### config.mk
export PLATFORM = ihp-sg13g2
export DESIGN_NAME = dr_memreq_sched
export DESIGN_NICKNAME = d
export VERILOG_FILES = /design/src/rtl/dr_memreq_sched_pkg.sv /design/src/rtl/dr_memreq_sched_pf_queue.sv /design/src/rtl/dr_memreq_sched.sv
export SDC_FILE = /design/constraint.sdc
export NUM_CORES = 1
export LEC_CHECK = 0
export BUFFER_PORTS_ARGS = -buffer_cell sg13g2_buf_2
export CAP_MARGIN = 15
export CORE_MARGIN = 30
export CORE_UTILIZATION = 54
export DETAILED_ROUTE_END_ITERATION = 10
export PLACE_DENSITY = 0.73
export SYNTH_ARGS = -nofsm -noshare
export SYNTH_HDL_FRONTEND = slang
export SYNTH_SLANG_ARGS = --single-unit
### constraint.sdc
create_clock -name clk -period 4 [get_ports clk]
set_clock_uncertainty 0.05 [all_clocks]
set_input_delay 0 -clock clk [delete_from_list [all_inputs] [get_ports clk]]
set_output_delay 0 -clock clk [all_outputs]
set_load 0.1 [all_outputs]
### src/rtl/dr_memreq_sched_pkg.sv
// Shared types and constants for the directory-bank memory request scheduler.
package dr_memreq_sched_pkg;

    localparam int DEF_PADDR_W = 50;
    localparam int DEF_CMD_W   = 3;
    localparam int DEF_DRID_W  = 6;

    // Prefetch cancellation compares addresses at 64B line granularity.
    localparam int LINE_OFF = 6;

    // Command driven on drtomem_req for prefetch grants.
    localparam logic [DEF_CMD_W-1:0] PF_CMD_DEF = 3'd0;

    // One request as it leaves on the drtomem_req channel.
    typedef struct packed {
        logic [DEF_PADDR_W-1:0] paddr;
        logic [DEF_CMD_W-1:0]   cmd;
        logic [DEF_DRID_W-1:0]  drid;
    } I_drmem_sched_req_type;

    // Which source the arbiter picked this cycle.
    typedef enum logic [1:0] {
        GNT_NONE = 2'd0,
        GNT_DEM  = 2'd1,
        GNT_PF   = 2'd2
    } gnt_src_e;

endpackage

### src/rtl/dr_memreq_sched_pf_queue.sv
// Drop-oldest prefetch FIFO. Every entry carries a valid bit so a demand to
// the same line can cancel it in place; cancelled entries are skipped at the
// head one per cycle. drop_cnt reports how many prefetches died this cycle.
module dr_pf_queue
    import dr_memreq_sched_pkg::*;
#(
    parameter int PADDR_W  = 50,
    parameter int PF_DEPTH = 8,
    localparam int AW = $clog2(PF_DEPTH),
    localparam int CW = $clog2(PF_DEPTH + 2),
    localparam int LW = PADDR_W - LINE_OFF
) (
    input  logic               clk,
    input  logic               reset,
    input  logic               push,
    input  logic [PADDR_W-1:0] push_paddr,
    input  logic               grant,
    input  logic               cancel,
    input  logic [LW-1:0]      cancel_line,
    output logic               head_valid,
    output logic [PADDR_W-1:0] head_paddr,
    output logic               any_valid,
    output logic [CW-1:0]      drop_cnt
);

    logic [PADDR_W-1:0]  mem [PF_DEPTH];
    logic [PF_DEPTH-1:0] vld;
    logic [PF_DEPTH-1:0] vld_nxt;
    logic [PF_DEPTH-1:0] hit;
    logic [AW-1:0]       head;
    logic [AW-1:0]       tail;
    logic [AW:0]         count;
    logic                nonempty;
    logic                full;
    logic                pop;
    logic                in_hit;
    logic                do_push;
    logic                overwrite;

    // Head view, pop/push/overwrite decisions, cancel matches and drop count.
    always_comb begin
        nonempty   = (count != '0);
        full       = (count == (AW+1)'(PF_DEPTH));
        head_valid = nonempty & vld[head];
        head_paddr = mem[head];
        any_valid  = |vld;
        // Invalid heads leave without a grant; valid heads leave on grant.
        pop        = nonempty & (~vld[head] | grant);
        in_hit     = cancel & (push_paddr[PADDR_W-1:LINE_OFF] == cancel_line);
        do_push    = push & ~in_hit;
        overwrite  = do_push & full & ~pop;
        hit        = '0;
        for (int i = 0; i < PF_DEPTH; i++) begin
            hit[i] = cancel & vld[i] & (mem[i][PADDR_W-1:LINE_OFF] == cancel_line);
        end
        drop_cnt = '0;
        for (int i = 0; i < PF_DEPTH; i++) begin
            drop_cnt = drop_cnt + CW'(hit[i]);
        end
        drop_cnt = drop_cnt + CW'(in_hit);
        // A head that is cancelled this same cycle is already counted once.
        drop_cnt = drop_cnt + CW'(overwrite & ~hit[head]);
        vld_nxt  = vld & ~hit;
        if (pop) begin
            vld_nxt[head] = 1'b0;
        end
        // When full, tail == head, so a push reuses the slot just popped.
        if (do_push) begin
            vld_nxt[tail] = 1'b1;
        end
    end

    // Pointers, occupancy and valid bits.
    always_ff @(posedge clk) begin
        if (reset) begin
            head  <= '0;
            tail  <= '0;
            count <= '0;
            vld   <= '0;
        end else begin
            vld <= vld_nxt;
            if (do_push) begin
                tail <= tail + AW'(1);
            end
            if (pop | overwrite) begin
                head <= head + AW'(1);
            end
            count <= count + (AW+1)'(do_push & ~overwrite) - (AW+1)'(pop);
        end
    end

    // Address storage; contents are qualified by the valid bits.
    always_ff @(posedge clk) begin
        if (do_push) begin
            mem[tail] <= push_paddr;
        end
    end

endmodule

### src/rtl/dr_memreq_sched.sv
// Directory-bank scheduler owning the drtomem_req channel: a one-entry demand
// buffer and a prefetch queue are arbitrated into a registered output stage,
// each grant takes the lowest free DRID, and memtodr_ack returns DRIDs.
//
// Handshake: every channel transfers on a cycle where valid & ~retry. While
// drtomem_req_valid & drtomem_req_retry the request payload is held stable.
module dr_memreq_sched
    import dr_memreq_sched_pkg::*;
#(
    parameter int PADDR_W    = DEF_PADDR_W,
    parameter int CMD_W      = DEF_CMD_W,
    parameter int DRID_W     = DEF_DRID_W,
    parameter int NUM_DRID   = 16,
    parameter int PF_DEPTH   = 8,
    parameter logic [CMD_W-1:0] PF_CMD = CMD_W'(PF_CMD_DEF),
    parameter int STARVE_MAX = 4,
    localparam int OW = $clog2(NUM_DRID + 1)
) (
    input  logic               clk,
    input  logic               reset,
    input  logic               dem_valid,
    output logic               dem_retry,
    input  logic [PADDR_W-1:0] dem_paddr,
    input  logic [CMD_W-1:0]   dem_cmd,
    input  logic               pf_valid,
    output logic               pf_retry,
    input  logic [PADDR_W-1:0] pf_paddr,
    output logic               drtomem_req_valid,
    input  logic               drtomem_req_retry,
    output logic [PADDR_W-1:0] drtomem_req_paddr,
    output logic [CMD_W-1:0]   drtomem_req_cmd,
    output logic [DRID_W-1:0]  drtomem_req_drid,
    input  logic               memtodr_ack_valid,
    input  logic [DRID_W-1:0]  memtodr_ack_drid,
    output logic               memtodr_ack_retry,
    output logic [OW-1:0]      outstanding,
    output logic [15:0]        pf_drop_cnt,
    output logic               err_ack
);

    localparam int QCW = $clog2(PF_DEPTH + 2);
    localparam int SW  = $clog2(STARVE_MAX + 1);

    logic               dem_full;
    logic [PADDR_W-1:0] dem_buf_paddr;
    logic [CMD_W-1:0]   dem_buf_cmd;
    logic               dem_acc;
    logic               dem_pop;
    logic [NUM_DRID-1:0] free_map;
    logic [NUM_DRID-1:0] alloc_oh;
    logic [NUM_DRID-1:0] ack_oh;
    logic [DRID_W-1:0]  alloc_idx;
    logic               ack_ok;
    logic               ack_bad;
    logic               can_grant;
    logic               pf_turn;
    logic               granted;
    gnt_src_e           gnt_src;
    logic [SW-1:0]      starve_cnt;
    logic               q_head_valid;
    logic               q_any_valid;
    logic [PADDR_W-1:0] q_head_paddr;
    logic [QCW-1:0]     q_drop;

    assign pf_retry          = 1'b0;
    assign memtodr_ack_retry = 1'b0;

    dr_pf_queue #(
        .PADDR_W  (PADDR_W),
        .PF_DEPTH (PF_DEPTH)
    ) u_pf_queue (
        .clk         (clk),
        .reset       (reset),
        .push        (pf_valid),
        .push_paddr  (pf_paddr),
        .grant       (gnt_src == GNT_PF),
        .cancel      (dem_acc),
        .cancel_line (dem_paddr[PADDR_W-1:LINE_OFF]),
        .head_valid  (q_head_valid),
        .head_paddr  (q_head_paddr),
        .any_valid   (q_any_valid),
        .drop_cnt    (q_drop)
    );

    // Arbitration: demand first unless a waiting prefetch has been starved.
    always_comb begin
        can_grant = (~drtomem_req_valid | ~drtomem_req_retry) & (|free_map);
        pf_turn   = q_head_valid & (starve_cnt == SW'(STARVE_MAX));
        gnt_src   = GNT_NONE;
        if (can_grant) begin
            if (dem_full & ~pf_turn) begin
                gnt_src = GNT_DEM;
            end else if (q_head_valid) begin
                gnt_src = GNT_PF;
            end
        end
        granted   = (gnt_src != GNT_NONE);
        dem_pop   = (gnt_src == GNT_DEM);
        dem_retry = dem_full & ~dem_pop;
        dem_acc   = dem_valid & ~dem_retry;
    end

    // Lowest free DRID, and validation of the returning ack against the pool.
    always_comb begin
        alloc_idx = '0;
        alloc_oh  = '0;
        for (int i = NUM_DRID - 1; i >= 0; i--) begin
            if (free_map[i]) begin
                alloc_idx = DRID_W'(i);
                alloc_oh  = NUM_DRID'(1) << i;
            end
        end
        ack_oh  = '0;
        ack_bad = memtodr_ack_valid;
        if (memtodr_ack_valid) begin
            for (int i = 0; i < NUM_DRID; i++) begin
                if ((memtodr_ack_drid == DRID_W'(i)) && !free_map[i]) begin
                    ack_oh[i] = 1'b1;
                    ack_bad   = 1'b0;
                end
            end
        end
        ack_ok = |ack_oh;
    end

    // Registered output stage: load on grant, clear once the request transfers.
    always_ff @(posedge clk) begin
        if (reset) begin
            drtomem_req_valid <= 1'b0;
            drtomem_req_paddr <= '0;
            drtomem_req_cmd   <= '0;
            drtomem_req_drid  <= '0;
        end else if (granted) begin
            drtomem_req_valid <= 1'b1;
            drtomem_req_paddr <= dem_pop ? dem_buf_paddr : q_head_paddr;
            drtomem_req_cmd   <= dem_pop ? dem_buf_cmd : PF_CMD;
            drtomem_req_drid  <= alloc_idx;
        end else if (!drtomem_req_retry) begin
            drtomem_req_valid <= 1'b0;
        end
    end

    // One-entry demand buffer; a new demand may enter in the cycle it drains.
    always_ff @(posedge clk) begin
        if (reset) begin
            dem_full      <= 1'b0;
            dem_buf_paddr <= '0;
            dem_buf_cmd   <= '0;
        end else if (dem_acc) begin
            dem_full      <= 1'b1;
            dem_buf_paddr <= dem_paddr;
            dem_buf_cmd   <= dem_cmd;
        end else if (dem_pop) begin
            dem_full <= 1'b0;
        end
    end

    // DRID pool: an acked DRID only becomes allocatable from the next cycle.
    always_ff @(posedge clk) begin
        if (reset) begin
            free_map    <= '1;
            outstanding <= '0;
            err_ack     <= 1'b0;
        end else begin
            free_map    <= (free_map & ~(granted ? alloc_oh : '0)) | ack_oh;
            outstanding <= outstanding + OW'(granted) - OW'(ack_ok);
            err_ack     <= err_ack | ack_bad;
        end
    end

    // Starvation counter and the wrapping prefetch drop counter.
    always_ff @(posedge clk) begin
        if (reset) begin
            starve_cnt  <= '0;
            pf_drop_cnt <= '0;
        end else begin
            pf_drop_cnt <= pf_drop_cnt + 16'(q_drop);
            if ((gnt_src == GNT_PF) || !q_any_valid) begin
                starve_cnt <= '0;
            end else if (dem_pop && (starve_cnt != SW'(STARVE_MAX))) begin
                starve_cnt <= starve_cnt + SW'(1);
            end
        end
    end

endmodule

# After elaboration in Yosys (flattened, before gate mapping)
# Memory sizes are Yosys's and may differ from the RTL's. A register that Yosys moved wholly into a read port is not among the register bits.
# Index checks and enable logic that the tools add are counted.
[totals] n_memories=1 register_bits=173 in_bits=115 elab_cells=254 out_inout_bits=85 ramBits=400
[memory_table] name="u_pf_queue.mem" words=8 width=50 read_ports=9 rd_clocked_by_memory_dff=1 write_ports=1 line="dr_memreq_sched_pf_queue.sv:26" source="logic [PADDR_W-1:0] mem [PF_DEPTH];"
[op_classes] n_eq_ne=30 add_sub_neg=17 n_bitwise=51 n_mux=90 n_reduce_logical=45 magnitude_cmp=4
[ops] operator="$eq A44 B44 Y1" n=9
[ops] operator="$mux W16" n=18
[ops] operator="$mux W6" n=15
[ops] operator="$mux W50" n=1
[ops] operator="$eq A6 B4 Y1 const B" n=8
[ops] operator="$mux W1" n=43
[ops] operator="$reduce_or A16 Y1" n=2
[ops] operator="$add A4 B1 Y4" n=7
[ops] operator="$and A1 B1 Y1" n=27
[ops] operator="$eq A6 B3 Y1 const B" n=4
[ops] operator="$logic_and A1 B1 Y1" n=19
[ops] operator="$logic_not A1 Y1" n=17
[ops] operator="$add A16 B4 Y16" n=1
[ops] operator="$and A16 B16 Y16" n=1
[ops] operator="$and A8 B8 Y8" n=2
[ops] operator="$mux W8" n=2
[ops] operator="$not A16 Y16" n=1
[ops] operator="$not A8 Y8" n=2
[ops] operator="$or A16 B16 Y16" n=1
[ops] operator="$eq A6 B2 Y1 const B" n=2
[ops] operator="$add A3 B1 Y3 const B" n=3
[ops] operator="$mux W3" n=3
[ops] operator="$add A4 B4 Y4" n=2
[ops] operator="$and A1 B4 Y4" n=2
[ops] operator="other kinds (27)" n=45

# Logic depth before layout (Yosys ltp)
# Gate-level depths: netlist of run 1.
[depth] ltp_word=25 mapped_depth=26 ltp_nobuf=17

# Hierarchy
# From an unflattened synthesis of run 1, not the netlist that was laid out.
[unflattened] cells_unflattened=2860 area_unflattened_um2=59473.5
[modules_own_cells] module="dr_pf_queue" area_each_um2=44958.6 seq_area_each_um2=20624.3 cells_per_inst=1979 n_inst=1
[modules_own_cells] module="dr_memreq_sched" area_each_um2=14514.9 seq_area_each_um2=7495.3 cells_per_inst=881 n_inst=1

# Least setup slack after synthesis of run 1
# No wires, ideal clock.
[synth_path] kind="register -> register" start="register u_pf_queue.head[0]" end="register pf_drop_cnt[5]" arrival_time_ns=2.774 n_path_buf=9 path_slack_ns=1.051 required_ns=3.825 setup_ns=0.125 synth_period_minus_slack_ns=2.949 stages_incl_launch_ff=27 path_cell_list="dfrbpq_1 -> buf_8 -> mux4_1 -> mux2_1 -> buf_4 -> nor3_1 -> or3_1 -> buf_4 -> nand4_1 -> buf_2 -> nand3_1 -> buf_2 -> nor4_2 -> nor2_1 -> buf_4 -> mux2_1 -> or3_1 -> buf_2 -> a21o_1 -> a21o_1 -> a21oi_2 -> nand4_1 -> nand2_2 -> buf_8 -> buf_16 -> xnor2_1 -> nor2b_1"
[synth_via] elab_chain_cells=25 elab_cells_between_ends=54 cone_classes="add/sub: 10; eq/ne: 2; mux: 7; bitwise: 35"
[synth_rtl] item="start: declaration" line="dr_memreq_sched_pf_queue.sv:30" source="logic [AW-1:0] head;"
[synth_rtl] item="start signal: assignment" line="dr_memreq_sched_pf_queue.sv:86" source="head <= head + AW'(1);"
[synth_rtl] item="$bmux W1 S3" line="dr_memreq_sched_pf_queue.sv:44, dr_memreq_sched_pf_queue.sv:48"
[synth_rtl] item="$mux W1 (not written as such)" line="dr_memreq_sched_pf_queue.sv:44, dr_memreq_sched_pf_queue.sv:48"
[synth_rtl] item="$and A1 B1 Y1" line="dr_memreq_sched_pf_queue.sv:44" source="head_valid = nonempty & vld[head];"
[synth_rtl] item="$and A1 B1 Y1" line="dr_memreq_sched.sv:88" source="pf_turn = q_head_valid & (starve_cnt == SW'(STARVE_MAX));"
[synth_rtl] item="$not A1 Y1" line="dr_memreq_sched.sv:91" source="if (dem_full & ~pf_turn) begin"
[synth_rtl] item="$and A1 B1 Y1" line="dr_memreq_sched.sv:91"
[synth_rtl] item="$mux W2" line="dr_memreq_sched.sv:91"
[synth_rtl] item="$mux W2" line="dr_memreq_sched.sv:90" source="if (can_grant) begin"
[synth_rtl] item="(+3 left out)"
[synth_rtl] item="$not A1 Y1" line="dr_memreq_sched.sv:100" source="dem_acc = dem_valid & ~dem_retry;"
[synth_rtl] item="$and A1 B1 Y1" line="dr_memreq_sched.sv:100"
[synth_rtl] item="$and A1 B1 Y1 (2 in series)" line="dr_memreq_sched_pf_queue.sv:54" source="hit[i] = cancel & vld[i] & (mem[i][PADDR_W-1:LINE_OFF] == cancel_line);"
[synth_rtl] item="$add A1 B1 Y2" line="dr_memreq_sched_pf_queue.sv:58" source="drop_cnt = drop_cnt + CW'(hit[i]);"
[synth_rtl] item="$add A4 B1 Y4 (6 in series)" line="dr_memreq_sched_pf_queue.sv:58"
[synth_rtl] item="$add A4 B1 Y4" line="dr_memreq_sched_pf_queue.sv:60" source="drop_cnt = drop_cnt + CW'(in_hit);"
[synth_rtl] item="$add A4 B4 Y4 *" line="dr_memreq_sched_pf_queue.sv:62" source="drop_cnt = drop_cnt + CW'(overwrite & ~hit[head]);"
[synth_rtl] item="$add A16 B4 Y16 *" line="dr_memreq_sched.sv:177" source="pf_drop_cnt <= pf_drop_cnt + 16'(q_drop);"
[synth_rtl] item="end signal: assignment" line="dr_memreq_sched.sv:177"
[synth_rtl] item="end: declaration" line="dr_memreq_sched.sv:37" source="output logic [15:0] pf_drop_cnt,"
# Mark *: on every way between the ends. The rest lies on a longest branch, timed or not. The select of a mux whose other input is x is not followed.
# A chain may end at the register's enable or synchronous reset.

# Worst setup path after layout of run 1
[layout_path] start="input port dem_paddr[7]" end="register pf_drop_cnt[8]"
[layout_via] elab_chain_cells=12 elab_cells_between_ends=36 cone_classes="add/sub: 10; eq/ne: 9; mux: 2; bitwise: 15"
[layout_rtl] item="start: declaration" line="dr_memreq_sched.sv:23" source="input logic [PADDR_W-1:0] dem_paddr,"
[layout_rtl] item="$eq A44 B44 Y1" line="dr_memreq_sched_pf_queue.sv:54"
[layout_rtl] item="$and A1 B1 Y1" line="dr_memreq_sched_pf_queue.sv:54"
[layout_rtl] item="$add A1 B1 Y2" line="dr_memreq_sched_pf_queue.sv:58"
[layout_rtl] item="$add A4 B1 Y4 (6 in series)" line="dr_memreq_sched_pf_queue.sv:58"
[layout_rtl] item="$add A4 B1 Y4" line="dr_memreq_sched_pf_queue.sv:60"
[layout_rtl] item="$add A4 B4 Y4 *" line="dr_memreq_sched_pf_queue.sv:62"
[layout_rtl] item="$add A16 B4 Y16 *" line="dr_memreq_sched.sv:177"
# Marks and branches as above.

==> summary.md, run 1 <==
| Metric | Value |
|---|---|
| Diodes inserted | 0 |
| Area of the core | between 100000 and 150000 sq um |
| Final worst path period share | 0.971 |
| First-pass DRT Iterations | 6 |
| ANT nets after route | 0 |
| Delay-heaviest family, CP | simple AND/OR/NAND/NOR gates |
| Remaining DRCs | 0 |
| Final hold violation count | 0 |
| Max-fanout violation count | 1 |
| Initial antenna violation count | 1 |
| Metal2 wire length | 75600 um |
| Setup TNS | 0 ns |
| Tapcell Cnt | 0 |
| Post-synth top flop | dfrbpq_1 |
| Worst Setup End Kind | flop |
| FF-to-FF path depth | 18 |
| CTS clk-pin slew, worst paths | 0.03 ns |
| Buffers & Inverters on Critical Path | 4 |
| Internal Pwr Total | about 14 mW |
| Worst setup path end | pf_drop_cnt[8] |
| Status | finished with violations |
| Die ar. | between 150000 and 200000 sq um |
| CTS tree | done |
| Slowest stage cell, crit path | dlygate4sd3_1 |
| Top post-synthesis cells by area | dfrbpq_1 45%, mux2_1 12%, xnor2_1 7.5% |
| Die height | approximately 400 um |
| Maximum vdd ir drop | roughly 8.7 mV |
| Failing checks | fanout limit |
| GP Congestion | between 0.7 and 0.8 |
| Total global routing overflow | 0 |
| Clk root buf | buf_16 |
| Die X | approximately 400 um |
| CTS Sinks | ~570 |
| I/O Pins | 200 |
| Worst path arrival time | 4.05 ns |
| HP Class | primary input to flop |
| Critical-path cell list | dlygate4sd3_1 > buf_2 > buf_1 > xnor2_1 > nand4_1 > nor4_2 > nand4_1 > xor2_1 > xnor2_1 > and2_1 > xnor2_1 > a21oi_1 > a21oi_2 > xor2_1 > nand4_1 > nand4_1 > nand4_1 > nand2_2 > buf_1 > or3_1 > a21oi_2 |
| Mapped cell area | 62500 sq um |
| Final setup viols | 0 |
| Critical path origin | dem_paddr[7] |
| Later-pin clock latency in the skew report | between 0.3 and 0.4 ns |
| Largest net degree at the start of global routing | 17 |
| Setup slack, reg-to-reg | 0.24 ns |
| Metal3 wire len | between 70000 and 80000 um |
| Area share of the largest cell type after synthesis | 0.450 |
| Clock share of power | 0.285 |
| Fraction of power spent switching nets | 0.240 |
| Syn-to-layout area delta | 16.7% |
| Cell depth of the worst setup path | 21 |
| Pleak | between 3000 and 4000 nW |
| WS Path Type | primary input to flop |
| YS warnings | 1 |
| R2R Path Start | u_pf_queue.mem[0][27] |
| Data required, critical path | 4.17 ns |
| Most used cell along the critical path | nand4_1 |
| Psw | approximately 4.5 mW |
| Sequential Power Share | 0.519 |
| Vias per cell | about 6.6 |
| Starting Density | 0.547 |
| Pwr Density | between 200 and 300 nW/um^2 |
| DRT Wirelength | 169000 um |
| Layout net count | 4333 |
| Worst r2r dst | pf_drop_cnt[8] |
| Via count | between 20000 and 30000 |
| Top Metal Used | Metal5 |
| Max Fclk | 257 MHz |
| Synthesized area per cell | 19.0 sq um |
| Vias in the first global route | about 28000 |
| First-pass GRT wire length | 236000 um |
| Worst setup SP type | primary input |
| Max-slew violation count | 0 |
| RSZ-0062 raised after global routing | no |
| Crit path time final | 3.88 ns |
| Count leader, synth | dfrbpq_1 |
| GRT Util Overall | 0.134 |
| Share of layout cells above drive strength 1 | 0.0850 |
| Flops & latches, synth | 574 |
| Cts bufs inserted | 89 |
| Initial drt markers | 2398 |
| Synthesized instance count | 3285 |
| H-tree depth | 4 |
| Avg WL per Cell | between 40 and 50 um |
| Max Cap Violations | 0 |
| Crit-path max cell delay | 0.34 ns |
| Metal4 WL | between 15000 and 20000 um |
| Worst-path fanout max | 8 |
| Clock buffer depth | 3 |
| Netlist cell types | 39 |
| Combinational power share | 0.195 |
| Worst slew pin tran | between 0.6 and 0.7 ns |
| Post-synth top cells | 574 x dfrbpq_1, 412 x mux2_1, 321 x xnor2_1 |
| DP Cell Count | 4018 |
| Max-slew headroom | 0.757 |
| Hpwl dp | around 140000 um |
| Area leader, netlist | dfrbpq_1 |
| Number of buffers added on ports | ~200 |
| Sequential fraction of the synthesis area | 0.450 |
| Post-route insts no fill | about 4200 |
| Fillers | around 5500 |
| Num rows | between 80 and 90 |
## stage by stage
step	hold WS [ns]	cell area [sq um]	setup slack, ns	utilization	total power [mW]
6_report	0.0648	73000	0.116	0.638	18.7
5_1_grt	0.00551	73000	0.00261	0.638	19.1
4_1_cts	0.00902	72900	0.0753	0.638	18.5
3_5_place_dp	0.126	66800	0.0875	0.584	13.2
3_3_place_gp	0.122	66800	0.146	0.584	13.1
2_1_floorplan	0.0558	66700	1.05	-	12.0
## layout by cell type (no fill, tap or decap), types with 4 or more instances in the layout
| cell | count |
|---|---|
| nor2b_1 | 66 |
| o21ai_1 | 56 |
| dfrbpq_1 | 574 |
| tielo | 4 |
| nand3_1 | 55 |
| nand2b_1 | 120 |
| nand2_1 | 291 |
| and4_1 | 20 |
| xnor2_1 | 321 |
| nor4_1 | 56 |
| mux2_1 | 412 |
| and3_1 | 9 |
| nor4_2 | 18 |
| nand3b_1 | 10 |
| tiehi | 574 |
| a21oi_2 | 8 |
| buf_16 | 97 |
| a21o_1 | 7 |
| buf_2 | 220 |
| or2_1 | 13 |
| a21oi_1 | 259 |
| nor3_2 | 7 |
| nand4_1 | 158 |
| buf_1 | 287 |
| or4_1 | 5 |
| mux4_1 | 103 |
| a221oi_1 | 9 |
| dlygate4sd3_1 | 106 |
| inv_1 | 47 |
| xor2_1 | 74 |
| a22oi_1 | 9 |
| nor3_1 | 51 |
| or3_1 | 11 |
| nor2_1 | 150 |
| and2_1 | 9 |
## power by group through the flow
| stage | Sequential, mW | Clock, mW | Combinational (mW) |
|---|---|---|---|
| 2_1_floorplan | 9.57 | 0 | 2.38 |
| 3_3_place_gp | 9.70 | 0 | 3.43 |
| 3_5_place_dp | 9.73 | 0 | 3.45 |
| 4_1_cts | 9.67 | 5.32 | 3.54 |
| 5_1_grt | 9.76 | 5.52 | 3.81 |
| 6_report | 9.70 | 5.33 | 3.65 |
## worst register-to-register path: cells and delay by family, from the launching register on
family          cells  stage delay [ns]
xor+xnor            5             1.13
compound gates      3             0.28
buf+inv             1             0.19
flops               1             0.23
simple gates        9             1.77
## cell type report
cell class | count | area [sq um] | share of cell area
Sequential cell | 574 | 28100 | 0.385
Timing Repair Buffer | 617 | 5890 | 0.0808
Tie cell | 578 | 4190 | 0.0575
Clock inverter | 1 | 7.26 | 0.0000995
Inverter | 47 | 256 | 0.00351
Clock buffer | 97 | 4400 | 0.0603
Multi-Input combinational cell | 2311 | 30100 | 0.412
## worst min path at each step
stage	start	end	slack [ns]	depth (start not counted)
finish	memtodr_ack_drid[4]	free_map[11]	0.06	6
global route	dem_paddr[15]	dem_buf_paddr[15]	0.006	4
CTS	dem_paddr[12]	dem_buf_paddr[12]	0.009	4
detailed placement	dem_paddr[4]	dem_buf_paddr[4]	0.13	3
global placement	dem_paddr[0]	dem_buf_paddr[0]	0.12	3
floorplan	dem_cmd[0]	dem_buf_cmd[0]	0.06	2
## sequential cells by signal, indices dropped and copies added (netlist names), 4 cells and up, named ones only
signal             cells
u_pf_queue.mem       400
dem_buf_paddr         50
drtomem_req_paddr     50
free_map              16
pf_drop_cnt           16
u_pf_queue.vld         8
outstanding            5
drtomem_req_drid       4
u_pf_queue.count       4
## routing by layer
metal	global-route usage	vias up
Metal1	-	13300
Metal2	0.298	12800
Metal3	0.218	1531
Metal4	0.0241	243
Metal5	0.00504	-
## logic make-up (layout without fill, tap and decap cells)
group / count (synthesis) / count (layout) / share of synthesized area
buf+inv: 398 / 762 / 0.0684
compound gates: 348 / 348 / 0.0527
xor+xnor: 395 / 395 / 0.0917
mux: 515 / 515 / 0.182
flops: 574 / 574 / 0.450
other cells: 2 / 578 / 0.000232
simple gates: 1053 / 1053 / 0.155
## timing repair
action | CTS | global route
gates resized for setup | 0 | 1
endpoints found under the hold margin | 461 | 1
setup endpoints to repair | 0 | 12
hold buffers | 105 | 1
setup buffers | 0 | 3
(Power assumes the default switching activity.)
==> run 2, diff against run 1 <==
- CORE_UTILIZATION: 54 -> 62
- PLACE_DENSITY: 0.73 -> 0.82
==> summary.md, run 2 (synthesis results as in run 1) <==
| Metric | Value |
|---|---|
| Remaining DRCs | 0 |
| Register Area | around 28000 sq um |
| I/O Pins | 200 |
| Crit path time final | slightly below 4 ns |
| Initial antenna violation count | 0 |
| Critical path origin | dem_paddr[43] |
| Worst Hold Endpoint | dem_buf_paddr[7] |
| H-tree depth | 4 |
| Total global routing overflow | 0 |
| Status | finished with violations |
| Pleak | 2170 nW |
| GRT Util Overall | 0.151 |
| Setup ws final | 0.133 ns |
| Fillers | approximately 4000 |
| Failing checks | fanout limit |
| Setup TNS | 0 ns |
| Post-route insts no fill | ~4200 |
| Via count | 28700 |
| Tapcell Cnt | 0 |
| WS Path Type | primary input to flop |
| Hold WS | 0.0650 ns |
| HP Class | primary input to flop |
| Worst Hold Path Cells | 4 |
| Area of the multi-input gates | ~30000 sq um |
| Syn-to-layout area delta | 16.9% |
| GP Congestion | approximately 0.8 |
| CTS Sinks | roughly 570 |
| Clk root buf | buf_16 |
| Final setup viols | 0 |
| Diodes inserted | 0 |
| Largest registers | u_pf_queue.mem: 400 flops, dem_buf_paddr: 50 flops, drtomem_req_paddr: 50 flops |
| Share of layout cells above drive strength 1 | 0.0847 |
| Max-slew headroom | 0.656 |
| CTS tree | done |
| Most frequent cells in the layout | 574 x dfrbpq_1, 574 x tiehi, 412 x mux2_1, 321 x xnor2_1, 302 x buf_1 |
| Area of the core | around 99000 sq um |
| Hold path start | dem_paddr[7] |
| Pwr Density | approximately 260 nW/um^2 |
| DP Cell Count | 4023 |
| Die height | roughly 380 um |
| Largest register FFs | 400 |
| Post-route cell area | around 73000 sq um |
| First-pass DRT Iterations | 5 |
| Maximum vdd ir drop | 6.94 mV |
| Dpl cell area | 66800 sq um |
| First-pass GRT wire length | 236000 um |
| Die ar. | around 140000 sq um |
| ANT nets after route | 0 |
| Worst r2r dst | pf_drop_cnt[15] |
| Worst setup SP type | primary input |
| Worst slew pin tran | approximately 0.86 ns |
| CTS clk-pin slew, worst paths | about 0.020 ns |
| Num rows | 83 |
| Final hold violation count | 0 |
| Largest net degree at the start of global routing | 17 |
| DRT Wirelength | approximately 170000 um |
| Clock buffer depth | 3 |
| Biggest register | u_pf_queue.mem |
| Core Util, Final | 0.735 |
| Vias per cell | 6.78 |
| Starting Density | 0.629 |
| Layout net count | around 4300 |
| Cts bufs inserted | 89 |
| Max Fclk | 259 MHz |
| Worst Setup End Kind | flop |
| Initial drt markers | just under 3000 |
| Max-fanout violation count | 1 |
| Overall Power | approximately 19 mW |
| FF-to-FF path depth | 18 |
| Worst path arrival time | between 4 and 5 ns |
| Data required, critical path | 4.19 ns |
| Max-slew violation count | 0 |
| Vias in the first global route | 27800 |
| Avg WL per Cell | 40.0 um |
| Number of buffers added on ports | roughly 200 |
| Die X | ~380 um |
| Hpwl dp | 134000 um |
| RSZ-0062 raised after global routing | no |
| Max Cap Violations | 0 |
| Later-pin clock latency in the skew report | roughly 0.36 ns |
| Dpl ws | 0.0800 ns |
| Setup slack, reg-to-reg | 0.25 ns |
| R2R Path Start | u_pf_queue.mem[7][37] |
| Final worst path period share | 0.967 |
| Worst-path fanout max | 8 |
==> run 2: cell count changes in the layout (fill, tap and decap cells not counted), moves of 2 or more <==
cell	delta
buf_1	+15
buf_2	-6
buf_4	+6
buf_8	-2
==> run 2: worst max path at each step <==
stage,endpoint,slack (ns),cells past startpoint
5_1_grt,pf_drop_cnt[15],0.04,19
6_report,pf_drop_cnt[15],0.13,21
4_1_cts,pf_drop_cnt[12],0.05,19
3_5_place_dp,pf_drop_cnt[12],0.08,19
3_3_place_gp,pf_drop_cnt[12],0.15,19
2_1_floorplan,pf_drop_cnt[5],1.05,26
==> run 2: area by class of cell <==
class,instances,area share
timing repair buffer,631,0.0822
multi-input combinational,2311,0.412
clock inverter,1,0.0000993
inverter,47,0.00350
clock buffer,97,0.0602
sequential,574,0.385
tie,578,0.0574
==> run 2: power by group <==
part	internal [mW]	switching, mW
Combinational	1.64	1.98
Sequential	9.03	0.674
Clock	3.52	1.80
Total	14.2	4.46
==> run 2: critical path, cell delays in order <==
cell	delay, ns
dlygate4sd3_1	0.34
buf_2	0.10
buf_1	0.23
xnor2_1	0.19
nand4_1	0.27
nor4_2	0.22
nand4_1	0.44
nor2_2	0.18
xnor2_1	0.25
xnor2_1	0.21
nand2b_1	0.10
a221oi_1	0.20
or3_1	0.21
nand4_1	0.19
a21oi_2	0.11
a21oi_2	0.06
nand4_1	0.10
nand2_2	0.11
buf_1	0.15
nor4_2	0.17
mux2_1	0.20
==> run 2: what timing repair did <==
item / 4_1_cts / 5_1_grt
setup buffers: 0 / 11
hold buffers: 103 / 4
hold endpoints to repair: 437 / 4
gates resized for setup: 0 / 3
setup endpoints to repair: 0 / 13
==> run 2: metal layers <==
metal   vias to the layer above  GRT usage  wire (um)
Metal1                    13300          -          -
Metal2                    13200      0.338      74200
Metal3                     1831      0.230      70600
Metal4                      328     0.0383      19800
Metal5                        -     0.0106       4750
==> run 3, diff against run 2 <==
- CORE_ASPECT_RATIO: not set -> 2
==> summary.md, run 3 (synthesis results as in run 1) <==
| Metric | Value |
|---|---|
| Status | finished with violations |
| Failing checks | fanout limit |
| Share of layout cells above drive strength 1 | 0.0860 |
| Clk root buf | buf_16 |
| RSZ-0062 raised after global routing | yes |
| Pleak | 2220 nW |
| Final setup viols | 0 |
| Setup TNS | 0 ns |
| Syn-to-layout area delta | 16.3% |
| Crit path time final | 3.81 ns |
| Worst Hold Path Cells | 4 |
| Largest net degree at the start of global routing | 17 |
| Cts bufs inserted | 89 |
| CTS clk-pin slew, worst paths | roughly 0.02 ns |
| Worst r2r dst | pf_drop_cnt[5] |
| First-pass DRT Iterations | 8 |
| Final hold violation count | 0 |
| Die height | just over 500 um |
| Max Fclk | ~260 MHz |
| Worst path arrival time | between 3 and 4 ns |
| Metal3 usage | 0.199 |
| Largest registers | u_pf_queue.mem: 400 flops, dem_buf_paddr: 50 flops, drtomem_req_paddr: 50 flops |
| ANT nets after route | 0 |
| Initial drt markers | approximately 3500 |
| Max-slew headroom | 0.723 |
| Initial antenna violation count | 1 |
| Number of buffers added on ports | just under 200 |
| Most frequent cells in the layout | 574 x dfrbpq_1, 574 x tiehi, 412 x mux2_1, 321 x xnor2_1, 291 x nand2_1 |
| Post-route insts no fill | 4210 |
| Pwr Density | between 200 and 300 nW/um^2 |
| DP Cell Count | between 4000 and 5000 |
| I/O Pins | 200 |
| Total global routing overflow | 0 |
| Area of the multi-input gates | between 30000 and 40000 sq um |
| Vias in the first global route | between 20000 and 30000 |
| Worst-path fanout max | 8 |
| Final worst path period share | 0.952 |
| CTS Sinks | about 570 |
| Metal3 wire len | 63900 um |
| Routing usage on Metal2 | 0.374 |
| First-pass GRT wire length | about 250000 um |
| Largest register FFs | 400 |
| GRT Util Overall | 0.161 |
| Data required, critical path | 4.16 ns |
| HP Class | primary input to flop |
| Gr busiest metal | Metal2 |
| Setup slack, reg-to-reg | 0.19 ns |
| Diodes inserted | 0 |
| Num rows | roughly 120 |
| Fillers | 4148 |
| Starting Density | 0.625 |
| Register Area | approximately 28000 sq um |
| Worst setup SP type | flop |
| Worst Setup End Kind | flop |
| Biggest register | u_pf_queue.mem |
| Maximum vdd ir drop | 9.77 mV |
| Clock buffer depth | 3 |
| Hold path start | dem_paddr[23] |
| Overall Power | about 19 mW |
| Vias per cell | 7.08 |
| Worst Hold Endpoint | dem_buf_paddr[23] |
| Metal2 wire length | 79300 um |
| GP Congestion | 0.801 |
| Tapcell Cnt | 0 |
| CTS tree | done |
| Die ar. | 145000 sq um |
| Max-slew violation count | 0 |
| Max-fanout violation count | 1 |
| DRT Wirelength | 182000 um |
| Layout net count | roughly 4300 |
| Die X | 285 um |
| Global Route Metal4 Usage | 0.0988 |
| Metal4 WL | 37500 um |
| Max Cap Violations | 0 |
| Worst slew pin tran | slightly below 0.7 ns |
| Remaining DRCs | 0 |
| Hpwl dp | approximately 150000 um |
| Avg WL per Cell | 43.3 um |
| R2R Path Start | u_pf_queue.mem[7][21] |
| H-tree depth | 4 |
| Via count | 29800 |
| FF-to-FF path depth | 19 |
| Later-pin clock latency in the skew report | roughly 0.34 ns |
| Area of the core | ~100000 sq um |
| WS Path Type | flop to flop |
## run 3: changes by cell type in the layout (fill, tap and decap cells not counted)
cell,delta
dlygate4sd3_1,-20
buf_1,-14
buf_2,+9
buf_4,-3
buf_8,-1
nor3_1,+1
nor3_2,-1
nor4_1,+1
nor4_2,-1
## run 3: worst max path at each step
| stage | start | end | slack [ns] | depth (start not counted) |
|---|---|---|---|---|
| final | u_pf_queue.mem[7][21] | pf_drop_cnt[5] | 0.19 | 19 |
| after global routing | free_map[2] | pf_drop_cnt[5] | -0.02 | 20 |
| after CTS | u_pf_queue.head[2] | pf_drop_cnt[7] | 0.08 | 21 |
| after detailed placement | u_pf_queue.head[2] | pf_drop_cnt[7] | 0.09 | 21 |
| after global placement | u_pf_queue.head[2] | pf_drop_cnt[7] | 0.12 | 21 |
| after floorplan | u_pf_queue.head[0] | pf_drop_cnt[5] | 1.05 | 26 |
## run 3: worst max-delay path, cell delays in order, from the launching register on
cell and delay, ns:
dfrbpq_1 0.22, xnor2_1 0.29, nand4_1 0.49, nor4_2 0.16, buf_2 0.15, and4_1 0.18
mux4_1 0.18, a21oi_1 0.07, o21ai_1 0.21, buf_1 0.16, buf_1 0.18, a221oi_1 0.15
or3_1 0.22, or4_1 0.23, nand4_1 0.06, nand4_1 0.17, nand2_2 0.14, buf_1 0.15
xnor2_1 0.10, nor2b_1 0.10
## run 3: through the flow
step                 util  instance area, sq um  hold slack, ns  setup WS (ns)
floorplan               -                 66700          0.0558           1.05
finish              0.727                 72700          0.0778          0.194
detailed placement  0.668                 66800           0.127         0.0850
global route        0.727                 72700         0.00190        -0.0180
CTS                 0.726                 72600         0.00505         0.0752
global placement    0.668                 66800           0.123          0.123
## run 3: final cells by class
| type | instances | share of cell area |
|---|---|---|
| inverter | 47 | 0.00352 |
| sequential | 574 | 0.387 |
| tie | 578 | 0.0577 |
| timing repair buffer | 602 | 0.0770 |
| clock buffer | 97 | 0.0606 |
| multi-input combinational | 2311 | 0.414 |
| clock inverter | 1 | 0.0000999 |
## run 3: per-layer routing
| layer | vias to the layer above | part of all wire |
|---|---|---|
| Metal1 | 13300 | - |
| Metal2 | 14000 | 0.43 |
| Metal3 | 2236 | 0.35 |
| Metal4 | 291 | 0.21 |
| Metal5 | - | 0.0086 |
## run 3: what timing repair did
item	CTS	global route
setup endpoints to repair	0	10
setup buffers	0	2
gates resized for setup	0	2
hold buffers	87	0
endpoints found under the hold margin	423	0
## run 3: power by group
part / internal, mW / switching, mW / total, mW
registers: 9.03 / 0.728 / 9.76
logic: 1.63 / 2.15 / 3.79
clock network: 3.52 / 1.81 / 5.33
total: 14.2 / 4.69 / 18.9
